===== src/rtl/mem_arbiter.sv =====
// Shares one pipelined main memory between the I-cache and D-cache miss paths.
// Performs 8-word line fills for either cache and single-word D-side write-through stores.
module mem_arbiter #(
    parameter int WORDS_PER_LINE = 8,
    parameter int CNT_W          = 3
) (
    input  logic        clk,
    input  logic        rst,
    input  logic        i_req,
    input  logic [15:0] i_addr,
    input  logic        d_req,
    input  logic        d_wr,
    input  logic [15:0] d_addr,
    input  logic [15:0] d_wdata,
    output logic        mem_en,
    output logic        mem_wr,
    output logic [15:0] mem_addr,
    output logic [15:0] mem_wdata,
    input  logic [15:0] mem_rdata,
    input  logic        mem_valid,
    output logic        fill_valid,
    output logic        fill_sel,
    output logic [2:0]  fill_idx,
    output logic [15:0] fill_data,
    output logic        i_done,
    output logic        d_done,
    output logic        mem_ready
);

    typedef enum logic [1:0] {IDLE, I_FILL, D_FILL, D_WRITE} state_t;

    localparam logic [CNT_W:0]   LINE_WORDS = (CNT_W+1)'(WORDS_PER_LINE);
    localparam logic [CNT_W-1:0] LAST_IDX   = CNT_W'(WORDS_PER_LINE - 1);

    state_t           state_q, state_d;
    logic [CNT_W:0]   issue_cnt_q, issue_cnt_d;
    logic [CNT_W-1:0] rcv_cnt_q, rcv_cnt_d;
    logic             last_grant_q, last_grant_d;   // 1 = D side
    logic             hold_q, hold_d;
    logic [15:0]      base_q, base_d;
    logic             grant_d_side;
    logic             in_fill;
    logic             last_word;

    assign in_fill   = (state_q == I_FILL) || (state_q == D_FILL);
    assign last_word = in_fill && mem_valid && (rcv_cnt_q == LAST_IDX);
    assign mem_ready = (state_q == IDLE);

    always_ff @(posedge clk) begin
        if (rst) begin
            state_q      <= IDLE;
            issue_cnt_q  <= '0;
            rcv_cnt_q    <= '0;
            last_grant_q <= 1'b0;
            hold_q       <= 1'b0;
            base_q       <= '0;
        end else begin
            state_q      <= state_d;
            issue_cnt_q  <= issue_cnt_d;
            rcv_cnt_q    <= rcv_cnt_d;
            last_grant_q <= last_grant_d;
            hold_q       <= hold_d;
            base_q       <= base_d;
        end
    end

    always_comb begin
        state_d      = state_q;
        issue_cnt_d  = issue_cnt_q;
        rcv_cnt_d    = rcv_cnt_q;
        last_grant_d = last_grant_q;
        hold_d       = 1'b0;
        base_d       = base_q;
        grant_d_side = 1'b0;
        case (state_q)
            IDLE: begin
                // hold_q keeps IDLE for one extra cycle after each completion
                if (!hold_q && (i_req || d_req)) begin
                    grant_d_side = d_req && (!i_req || !last_grant_q);
                    last_grant_d = grant_d_side;
                    base_d       = (grant_d_side ? d_addr : i_addr) & 16'hFFF0;
                    issue_cnt_d  = '0;
                    rcv_cnt_d    = '0;
                    if (grant_d_side) begin
                        state_d = d_wr ? D_WRITE : D_FILL;
                    end else begin
                        state_d = I_FILL;
                    end
                end
            end
            I_FILL, D_FILL: begin
                if (issue_cnt_q < LINE_WORDS) begin
                    issue_cnt_d = issue_cnt_q + 1'b1;
                end
                if (mem_valid) begin
                    rcv_cnt_d = rcv_cnt_q + 1'b1;
                end
                if (last_word) begin
                    state_d     = IDLE;
                    issue_cnt_d = '0;
                    rcv_cnt_d   = '0;
                    hold_d      = 1'b1;
                end
            end
            D_WRITE: begin
                state_d = IDLE;
                hold_d  = 1'b1;
            end
            default: state_d = IDLE;
        endcase
    end

    always_comb begin
        mem_en     = 1'b0;
        mem_wr     = 1'b0;
        mem_addr   = '0;
        mem_wdata  = '0;
        fill_valid = 1'b0;
        fill_sel   = 1'b0;
        fill_idx   = '0;
        fill_data  = '0;
        i_done     = 1'b0;
        d_done     = 1'b0;
        if (in_fill) begin
            if (issue_cnt_q < LINE_WORDS) begin
                mem_en   = 1'b1;
                mem_addr = base_q + 16'({issue_cnt_q[CNT_W-1:0], 1'b0});
            end
            if (mem_valid) begin
                fill_valid = 1'b1;
                fill_sel   = (state_q == D_FILL);
                fill_idx   = 3'(rcv_cnt_q);
                fill_data  = mem_rdata;
            end
            i_done = last_word && (state_q == I_FILL);
            d_done = last_word && (state_q == D_FILL);
        end else if (state_q == D_WRITE) begin
            mem_en    = 1'b1;
            mem_wr    = 1'b1;
            mem_addr  = d_addr;
            mem_wdata = d_wdata;
            d_done    = 1'b1;
        end
    end

endmodule

===== config.mk =====
export PLATFORM = asap7
export DESIGN_NAME = mem_arbiter
export DESIGN_NICKNAME = d
export VERILOG_FILES = /design/src/rtl/mem_arbiter.sv
export SDC_FILE = /design/constraint.sdc
export NUM_CORES = 1
export LEC_CHECK = 0
export BUFFER_PORTS_ARGS = -buffer_cell BUFx2_ASAP7_75t_R
export CAP_MARGIN = 5
export CORE_AREA = 1 1 10.2 10.4
export CORNER = TC
export CTS_CLUSTER_DIAMETER = 40
export CTS_CLUSTER_SIZE = 24
export DETAILED_ROUTE_END_ITERATION = 7
export DIE_AREA = 0 0 11.2 11.4
export MAX_ROUTING_LAYER = M5
export SYNTH_ARGS = -nofsm -noshare
export SYNTH_HDL_FRONTEND = slang
export SYNTH_SLANG_ARGS = --single-unit
export TNS_END_PERCENT = 100

===== constraint.sdc =====
# times in ps, capacitances in fF
create_clock -name clk -period 255 [get_ports clk]
set_clock_uncertainty 20 [all_clocks]
set_input_delay 0 -clock clk [delete_from_list [all_inputs] [get_ports clk]]
set_output_delay 0 -clock clk [all_outputs]
set_load 2 [all_outputs]

==> results.md, run 1 <==
* Status: finished, violations left
* Failing checks: setup timing
* Slew Limit Headroom at 59.08%
* CTS clk-pin slew, worst paths at 43 ps
* Antenna diode count at 0
* Clock Latency Late Sink at 51 ps
* Post-Place Cells at 406
* I/O Pins at 128
* Routed M2 length at 334 um
* Crit path kind: reg -> out
* Hold Crit Class: in -> reg
* Routed WL at 890 um
* DR vias at 2827
* Post-Syn Nets at 288
* Least-Margin Pin Slew at 131.0 ps
* Core Region at 83.78 sq um
* Commonest cells after routing, fill and taps aside: 118 x BUFx2, 43 x BUFx3, 29 x AO21x1, 29 x BUFx6f, 27 x OA211x2
* Initial cell density of the core at 29.53%
* Largest net degree at the start of global routing at 21
* Fmax at 3485 MHz
* Final Worst Setup Slack at -31.96 ps
* Hold Startpoint: d_addr[5]
* NumNets Final at 461
* Hold path depth at 4
* Total track usage at 10.07%
* Placement Cell Area at 35.62 sq um
* Post-route insts no fill at 458
* Reg-to-Reg End: rcv_cnt_q[0]$_SDFFE_PP0P_
* Static Leakage at 50.79 nW
* P&R area growth vs syn at 75.72%
* Finished Cell Area at 43.48 sq um
* Gpl congestion at 0.5520
* Most common cell after layout, fill and taps aside: BUFx2
* Final Setup Violations at 63
* Sequential area share after synthesis at 27.11%
* Period utilization at 112.5%
* Die Wd at 11.20 um
* M4 Routed Length at 106 um
* IO Port Bufs at 123
* Worst EP arrival at 267 ps
* Number of DRC markers in iteration 0 at 53
* Period minus WS final at 287.0 ps
* Final antenna-violating net count at 0
* DIE AREA at 127.7 sq um
* Drt wl/cell at 1.943 um
* # H-tree levels at 1
* Crit start category: flip-flop
* CP startpoint: state_q[1]$_SDFFE_PP0P_
* Max VDD drop at 3.393 mV
* Drc violations at 0
* Finished Core Util at 51.90%
* DRT Pass-1 Iters at 4
* CP required at 235 ps
* Power Total at 702.3 uW
* Num CTS Buffers at 3
* WHS Endpoint: base_q[5]$_SDFFE_PP0P_
* #FFs+latches synth at 23
* Power Density at 16150 nW/um^2
* Count of cell types in the netlist at 25
* Post-Syn Area at 24.74 sq um
* Die height at 11.40 um
* Crit Path Max Fanout at 5
* Max Slew Vio Count at 0
* Synthesized area per cell at 0.1135 sq um
* Std-Cell Rows at 34
* Half-perimeter wire length after placement at 604.7 um
* Vias in the first global route at 2729
* Worst reg-to-reg setup slack at -14 ps
* Root Driver: BUFx2
* Mapped Cells at 218
* Clock sink count at 23
* Vias per cell at 6.172
* Number of max-cap violations at 0
* Reg2reg start: state_q[1]$_SDFFE_PP0P_
* CTS tree: done
* Total global routing overflow at 0
* Final-report hold violation count at 0
* Max Buffers Root-to-Sink at 2
* Layout cell share with drive strength beyond 1 at 67.18%
* First-pass GRT wire length at 1.308 mm
* Depth of the most critical reg-to-reg path at 7
* RSZ-0062 raised after global routing: true
* Synth Warn # at 1
* WL M3 at 409 um
* Worst Setup End Kind: primary output
layout make-up:
cell class,count,area [sq um]
Multi-Input combinational cell,151,16.46
Fill cell,454,40.30
Clock buffer,4,0.4228
Sequential cell,23,6.721
Inverter,23,1.050
Tap cell,68,1.983
Timing Repair Buffer,189,16.84
power breakdown:
part / leakage [nW] / total (mW) / switching, mW / internal (mW)
logic: 45.1 / 0.469 / 0.211 / 0.258
registers: 5.21 / 0.169 / 0.0160 / 0.153
clock network: 0.512 / 0.0644 / 0.0357 / 0.0286
critical path, cell delays in order (launching register included):
cell      delay [ps]
DFFHQNx2          81
XOR2x2            51
BUFx6f            22
NAND2x2           10
BUFx6f            20
NOR2x1             9
BUFx3             20
per-stage QoR:
step                      hold slack, ps  setup TNS (ps)  setup WS, ps
after floorplan                   -25.29               0         8.466
after global placement            -2.152               0         4.717
after detailed placement          -2.872               0         2.792
after CTS                         0.1256           -1150        -30.67
after global routing              0.5448           -1733        -40.77
final                              1.353           -1306        -31.96
synth_stat cells (all sizes together):
| library cell | n | share of area (%) |
|---|---|---|
| AO21 | 29 | 10 |
| OA211 | 27 | 13 |
| AND3 | 23 | 8.7 |
| DFFHQN | 23 | 27 |
| INV | 23 | 4.2 |
| AND2 | 22 | 7.8 |
| BUF | 21 | 6.7 |
| AO32 | 15 | 7.1 |
| OA21 | 8 | 3.3 |
| AOI21 | 6 | 2.8 |
| NOR2 | 5 | 1.8 |
| NAND2 | 3 | 1.3 |
| OAI21 | 3 | 1.4 |
| OR3 | 3 | 1.1 |
| XNOR2 | 3 | 2.1 |
| OR2 | 2 | 0.71 |
| OR4 | 1 | 0.41 |
| XOR2 | 1 | 0.65 |
sequential cells by signal (all words and copies together), names as in the netlist:
| signal | cells |
|---|---|
| rcv_cnt_q | 3 |
| last_grant_q | 1 |
| hold_q | 1 |
| state_q | 2 |
| issue_cnt_q | 4 |
| base_q | 12 |
worst max path at each step:
stage / slack, ps / depth (start not counted) / endpoint
CTS: -31 / 5 / d_done
floorplan: 8 / 5 / rcv_cnt_q[1]$_SDFFE_PP0P_
finish: -32 / 6 / fill_idx[2]
detailed placement: 3 / 5 / hold_q$_SDFF_PP0_
global route: -41 / 5 / d_done
global placement: 5 / 5 / state_q[0]$_SDFFE_PP0P_
per-layer routing:
layer | part of all wire, % | track usage, % | vias to the layer above
M2 | 38 | 18.03 | 1443
M5 | 4.5 | 2.866 | 0
M3 | 46 | 14.45 | 211
M6 | 0 | - | 0
M4 | 12 | 2.540 | 50
M1 | - | - | 1123
M7 | 0 | - | -
cell families (layout without fill, tap and decap cells):
family / after synthesis / count (layout) / synth area share [%]
and+or+nand+nor: 59 / 59 / 21.74
xor gates and xnor gates: 4 / 4 / 2.711
AOI/OAI and AO/OA: 88 / 88 / 37.60
DFF: 23 / 23 / 27.11
buffers and inverters: 44 / 216 / 10.84
what timing repair did:
item,in CTS,in global routing
endpoints found under the setup margin,56,64
pin swaps,6,13
gates cloned,1,3
hold buffers,33,3
resized for setup,39,75
endpoints found under the hold margin,19,3
setup buffers,5,3
Note: power is estimated with default switching activity, not from simulation.
==> inputs of run 2 (changes only) <==
--- a/config.mk
+++ b/config.mk
@@ -14,6 +14,7 @@
 export DETAILED_ROUTE_END_ITERATION = 7
 export DIE_AREA = 0 0 11.2 11.4
 export MAX_ROUTING_LAYER = M5
+export REMOVE_ABC_BUFFERS = 1
 export SYNTH_ARGS = -nofsm -noshare
 export SYNTH_HDL_FRONTEND = slang
 export SYNTH_SLANG_ARGS = --single-unit
==> results.md, run 2 (synthesis results as in run 1) <==
* Post-route insts no fill at 457
* RSZ-0062 raised after global routing: true
* Drt wl/cell at 1.912 um
* Post-Place Cells at 405
* Final-report hold violation count at 0
* Crit path kind: reg -> out
* Worst Setup End Kind: primary output
* Std-Cell Rows at 34
* Crit Path Max Fanout at 4
* Routed M2 length at 346 um
* Slew Limit Headroom at 60.40%
* Routed WL at 874 um
* Clock Latency Late Sink at 50 ps
* Depth of the most critical reg-to-reg path at 7
* Reg with most FFs: base_q
* Final Setup Violations at 55
* NumNets Final at 460
* Initial cell density of the core at 29.53%
* Psw at 278.1 uW
* Clock sink count at 23
* Period minus WS final at 283.2 ps
* Crit start category: flip-flop
* Half-perimeter wire length after placement at 579.6 um
* I/O Pins at 128
* Vias in the first global route at 2805
* Static Leakage at 52.07 nW
* Status: finished, violations left
* First-pass GRT wire length at 1.297 mm
* M4 Routed Length at 92 um
* Comb pwr share at 70.5%
* Power Total at 775.5 uW
* Max Buffers Root-to-Sink at 2
* Period utilization at 111.1%
* CTS clk-pin slew, worst paths at 42 ps
* Max reg flops at 12
* Max VDD drop at 4.631 mV
* Largest net degree at the start of global routing at 21
* Most common cell after layout, fill and taps aside: BUFx2
* Final Worst Setup Slack at -28.23 ps
* Core Region at 83.78 sq um
* Total track usage at 10.04%
* Hold path depth at 4
* Largest regs: base_q (12), issue_cnt_q (4), rcv_cnt_q (3)
* Final antenna-violating net count at 0
* Int Power at 497.4 uW
* Num CTS Buffers at 3
* WL M3 at 405 um
* Layout cell share with drive strength beyond 1 at 67.61%
* Gpl congestion at 0.5825
* CTS tree: done
* Max Slew Vio Count at 0
* Clk pwr share at 8.0%
* DR vias at 2819
* Failing checks: setup timing
* Die height at 11.40 um
* Commonest cells after routing, fill and taps aside: 103 x BUFx2, 49 x BUFx3, 37 x BUFx6f
* Total global routing overflow at 0
* Worst EP arrival at 263 ps
* DIE AREA at 127.7 sq um
* DRT Pass-1 Iters at 4
* P&R area growth vs syn at 78.67%
* Root Driver: BUFx2
* Drc violations at 0
* Power Density at 17540 nW/um^2
* Fmax at 3531 MHz
* Vias per cell at 6.168
* Die Wd at 11.20 um
* CP required at 235 ps
* # H-tree levels at 1
* Number of max-cap violations at 0
* Sw Share at 35.86%
* Antenna diode count at 0
* Sequential power share at 21.5%
* IO Port Bufs at 123
* Hold Crit Class: in -> reg
* Number of DRC markers in iteration 0 at 60
* Least-Margin Pin Slew at 126.7 ps
-- run 2: final cells by class --
cell class / instances / area, sq um
multi-input combinational: 151 / 16.53
sequential: 23 / 6.721
tap: 68 / 1.983
clock buffer: 4 / 0.4228
fill: 453 / 39.57
timing repair buffer: 188 / 17.50
inverter: 23 / 1.050
-- run 2: worst max-delay path: stages (launching register included) --
cell,delay [ps]
DFFHQNx1,71
BUFx3,26
XNOR2x2,34
OR3x1,41
AOI21x1,19
BUFx3,22
-- run 2: worst paths after layout --
path	from	endpoint	slack [ps]
min	d_addr[12]	base_q[12]$_SDFFE_PP0P_	3
max reg2reg	state_q[1]$_SDFFE_PP0P_	rcv_cnt_q[0]$_SDFFE_PP0P_	-0.1
max	state_q[1]$_SDFFE_PP0P_	d_done	-28
min reg2reg	rcv_cnt_q[2]$_SDFFE_PP0P_	rcv_cnt_q[2]$_SDFFE_PP0P_	43
-- run 2: timing repair --
item / in CTS / in global routing
setup buffers: 7 / 2
endpoints found under the hold margin: 18 / 1
pin swaps: 13 / 41
hold buffers: 32 / 1
setup endpoints to repair: 57 / 58
cloned: 5 / 2
gates resized for setup: 89 / 58
-- run 2: through the flow --
stage | setup TNS, ps | instance area, sq um | worst slack (ps) | utilization [%] | hold WS, ps
2_1_floorplan | -510.0 | 23.09 | -62.82 | - | -25.29
3_3_place_gp | 0 | 35.53 | 5.227 | 42.41 | -2.911
3_5_place_dp | 0 | 35.53 | 2.490 | 42.41 | -2.283
4_1_cts | -705.8 | 41.44 | -29.17 | 49.46 | 1.878
5_1_grt | -1241 | 44.21 | -36.69 | 52.77 | 0.6513
6_report | -809.3 | 44.21 | -28.23 | 52.77 | 2.629
-- run 2: per-layer routing --
layer / global-route usage (%) / share of wire (%) / vias to the layer above
M5: 2.548 / 3.3 / 0
M7: - / 0 / -
M4: 2.413 / 11 / 42
M1: - / - / 1121
M6: - / 0 / 0
M3: 14.95 / 46 / 214
M2: 17.73 / 40 / 1442
-- run 2: power by group through the flow --
stage / clock network (mW) / registers (mW) / logic (mW)
finish: 0.0621 / 0.167 / 0.547
global route: 0.0655 / 0.168 / 0.568
CTS: 0.0626 / 0.167 / 0.488
detailed placement: 0 / 0.175 / 0.386
global placement: 0 / 0.175 / 0.384
floorplan: 0 / 0.178 / 0.245
==> inputs of run 3 (changes only) <==
--- a/config.mk
+++ b/config.mk
@@ -14,6 +14,7 @@
 export DETAILED_ROUTE_END_ITERATION = 7
 export DIE_AREA = 0 0 11.2 11.4
 export MAX_ROUTING_LAYER = M5
+export PLACE_DENSITY = 0.63
 export REMOVE_ABC_BUFFERS = 1
 export SYNTH_ARGS = -nofsm -noshare
 export SYNTH_HDL_FRONTEND = slang
==> results.md, run 3 (synthesis results as in run 1) <==
* Sequential Area at 6.736 sq um
* Largest regs: base_q (12), issue_cnt_q (4), rcv_cnt_q (3)
* RSZ-0062 raised after global routing: true
* Worst EP arrival at 264 ps
* Hold Crit Class: in -> reg
* Number of DRC markers in iteration 0 at 62
* Final Worst Setup Slack at -29.05 ps
* Std-Cell Rows at 34
* Largest stage delay on the critical path at 80 ps
* CP Cell Sequence: XOR2x2, BUFx12f, AO32x1, BUFx3
* Period utilization at 111.4%
* I/O Pins at 128
* Total track usage at 9.782%
* Layout cell share with drive strength beyond 1 at 67.35%
* Die Wd at 11.20 um
* Crit start category: flip-flop
* Half-perimeter wire length after placement at 580.9 um
* Core Region at 83.78 sq um
* Crit path kind: reg -> out
* Max VDD drop at 3.316 mV
* P&R area growth vs syn at 75.13%
* NumNets Final at 460
* Max Buffers Root-to-Sink at 2
* Drt wl/cell at 1.814 um
* Initial cell density of the core at 29.53%
* Clock Latency Late Sink at 50 ps
* CP required at 235 ps
* Final Setup Violations at 62
* Min Hold Slack at 1.518 ps
* # H-tree levels at 1
* Routed WL at 829 um
* Layout fillers at 455
* Gpl congestion at 0.5740
* CTS tree: done
* Crit Path Max Fanout at 26
* Vias per cell at 6.101
* Root Driver: BUFx2
* Post-Place Cells at 405
* Area of the multi-input gates at 16.46 sq um
* Routed M2 length at 323 um
* Largest net degree at the start of global routing at 27
* M4 Routed Length at 95 um
* Static Leakage at 50.32 nW
* Period minus WS final at 284.1 ps
* Worst Setup End Kind: primary output
* Fmax at 3520 MHz
* Post-route insts no fill at 457
* DRT Pass-1 Iters at 5
* Commonest cells after routing, fill and taps aside: 109 x BUFx2, 53 x BUFx3, 29 x AO21x1
* DR vias at 2788
* Max Slew Vio Count at 0
* CTS clk-pin slew, worst paths at 43 ps
* WL M3 at 369 um
* Number of max-cap violations at 0
* Max reg flops at 12
* Final-report hold violation count at 0
* Slew Limit Headroom at 58.38%
* Least-Margin Pin Slew at 133.2 ps
* Hold Startpoint: d_addr[8]
* Power Density at 16460 nW/um^2
* Status: finished, violations left
* Num CTS Buffers at 3
* Vias in the first global route at 2743
* Crit-path slowest cell: DFFHQNx2
* Clock sink count at 23
* Most common cell after layout, fill and taps aside: BUFx2
* Die height at 11.40 um
* Drc violations at 0
* Reg2reg start: state_q[1]$_SDFFE_PP0P_
* CP startpoint: state_q[1]$_SDFFE_PP0P_
* Final antenna-violating net count at 0
* Antenna diode count at 0
* Reg with most FFs: base_q
* IO Port Bufs at 123
* Failing checks: setup timing
* First-pass GRT wire length at 1.279 mm
* DIE AREA at 127.7 sq um
* Total global routing overflow at 0
-- run 3: changes by cell type in the layout (fill, tap and decap cells not counted), moves of 2 or more --
cell and change:
BUFx2 +6, NOR2x2 -2, NOR2x1 +2, BUFx6f -10, BUFx3 +4
-- run 3: final cells by class --
| type | count | area share, % |
|---|---|---|
| timing repair buffer | 188 | 38.49 |
| multi-input combinational | 151 | 37.99 |
| sequential | 23 | 15.55 |
| tap | 68 | 4.576 |
| inverter | 23 | 2.423 |
| clock buffer | 4 | 0.9758 |
-- run 3: final timing paths --
kind,to,slack (ps),depth (start not counted)
max,mem_addr[12],-29,4
min,base_q[8]$_SDFFE_PP0P_,2,4
max reg2reg,rcv_cnt_q[1]$_SDFFE_PP0P_,-9,5
min reg2reg,rcv_cnt_q[2]$_SDFFE_PP0P_,38,1
-- run 3: worst max-delay path: cells and delay by family (launching register included) --
family | cells | cell delay [ps]
AO/OA/AOI/OAI | 1 | 37
XOR/XNOR | 1 | 44
buffers and inverters | 2 | 44
flip-flops | 1 | 80
-- run 3: where the power goes --
| part | switching [mW] | total (mW) | internal, mW |
|---|---|---|---|
| clock network | 0.0341 | 0.0627 | 0.0286 |
| logic | 0.212 | 0.481 | 0.269 |
| registers | 0.0158 | 0.169 | 0.153 |
| total | 0.262 | 0.713 | 0.451 |
-- run 3: per-layer routing --
| metal | vias up | share of wire [%] | global-route usage, % |
|---|---|---|---|
| M1 | 1120 | - | - |
| M2 | 1424 | 39 | 17.38 |
| M3 | 199 | 45 | 14.00 |
| M4 | 45 | 11 | 2.604 |
| M5 | 0 | 4.7 | 2.866 |
| M6 | 0 | 0 | - |
| M7 | - | 0 | - |
-- run 3: through the flow --
stage | TNS, ps | util, % | worst slack [ps] | total power, mW | area, sq um
detailed placement | -5.456 | 42.48 | -1.508 | 0.5586 | 35.59
global placement | 0 | 42.48 | 3.095 | 0.5558 | 35.59
finish | -1059 | 51.72 | -29.05 | 0.7132 | 43.33
CTS | -1089 | 49.03 | -29.94 | 0.6936 | 41.07
global route | -1641 | 51.72 | -39.46 | 0.7385 | 43.33
floorplan | -510.0 | - | -62.82 | 0.4236 | 23.09
-- run 3: repair_timing --
action / 4_1_cts / 5_1_grt
cloned: 4 / 1
pin swaps: 9 / 30
setup endpoints to repair: 57 / 77
hold endpoints to repair: 19 / 0
hold buffers: 35 / 0
resized for setup: 70 / 53
setup buffers: 8 / 0
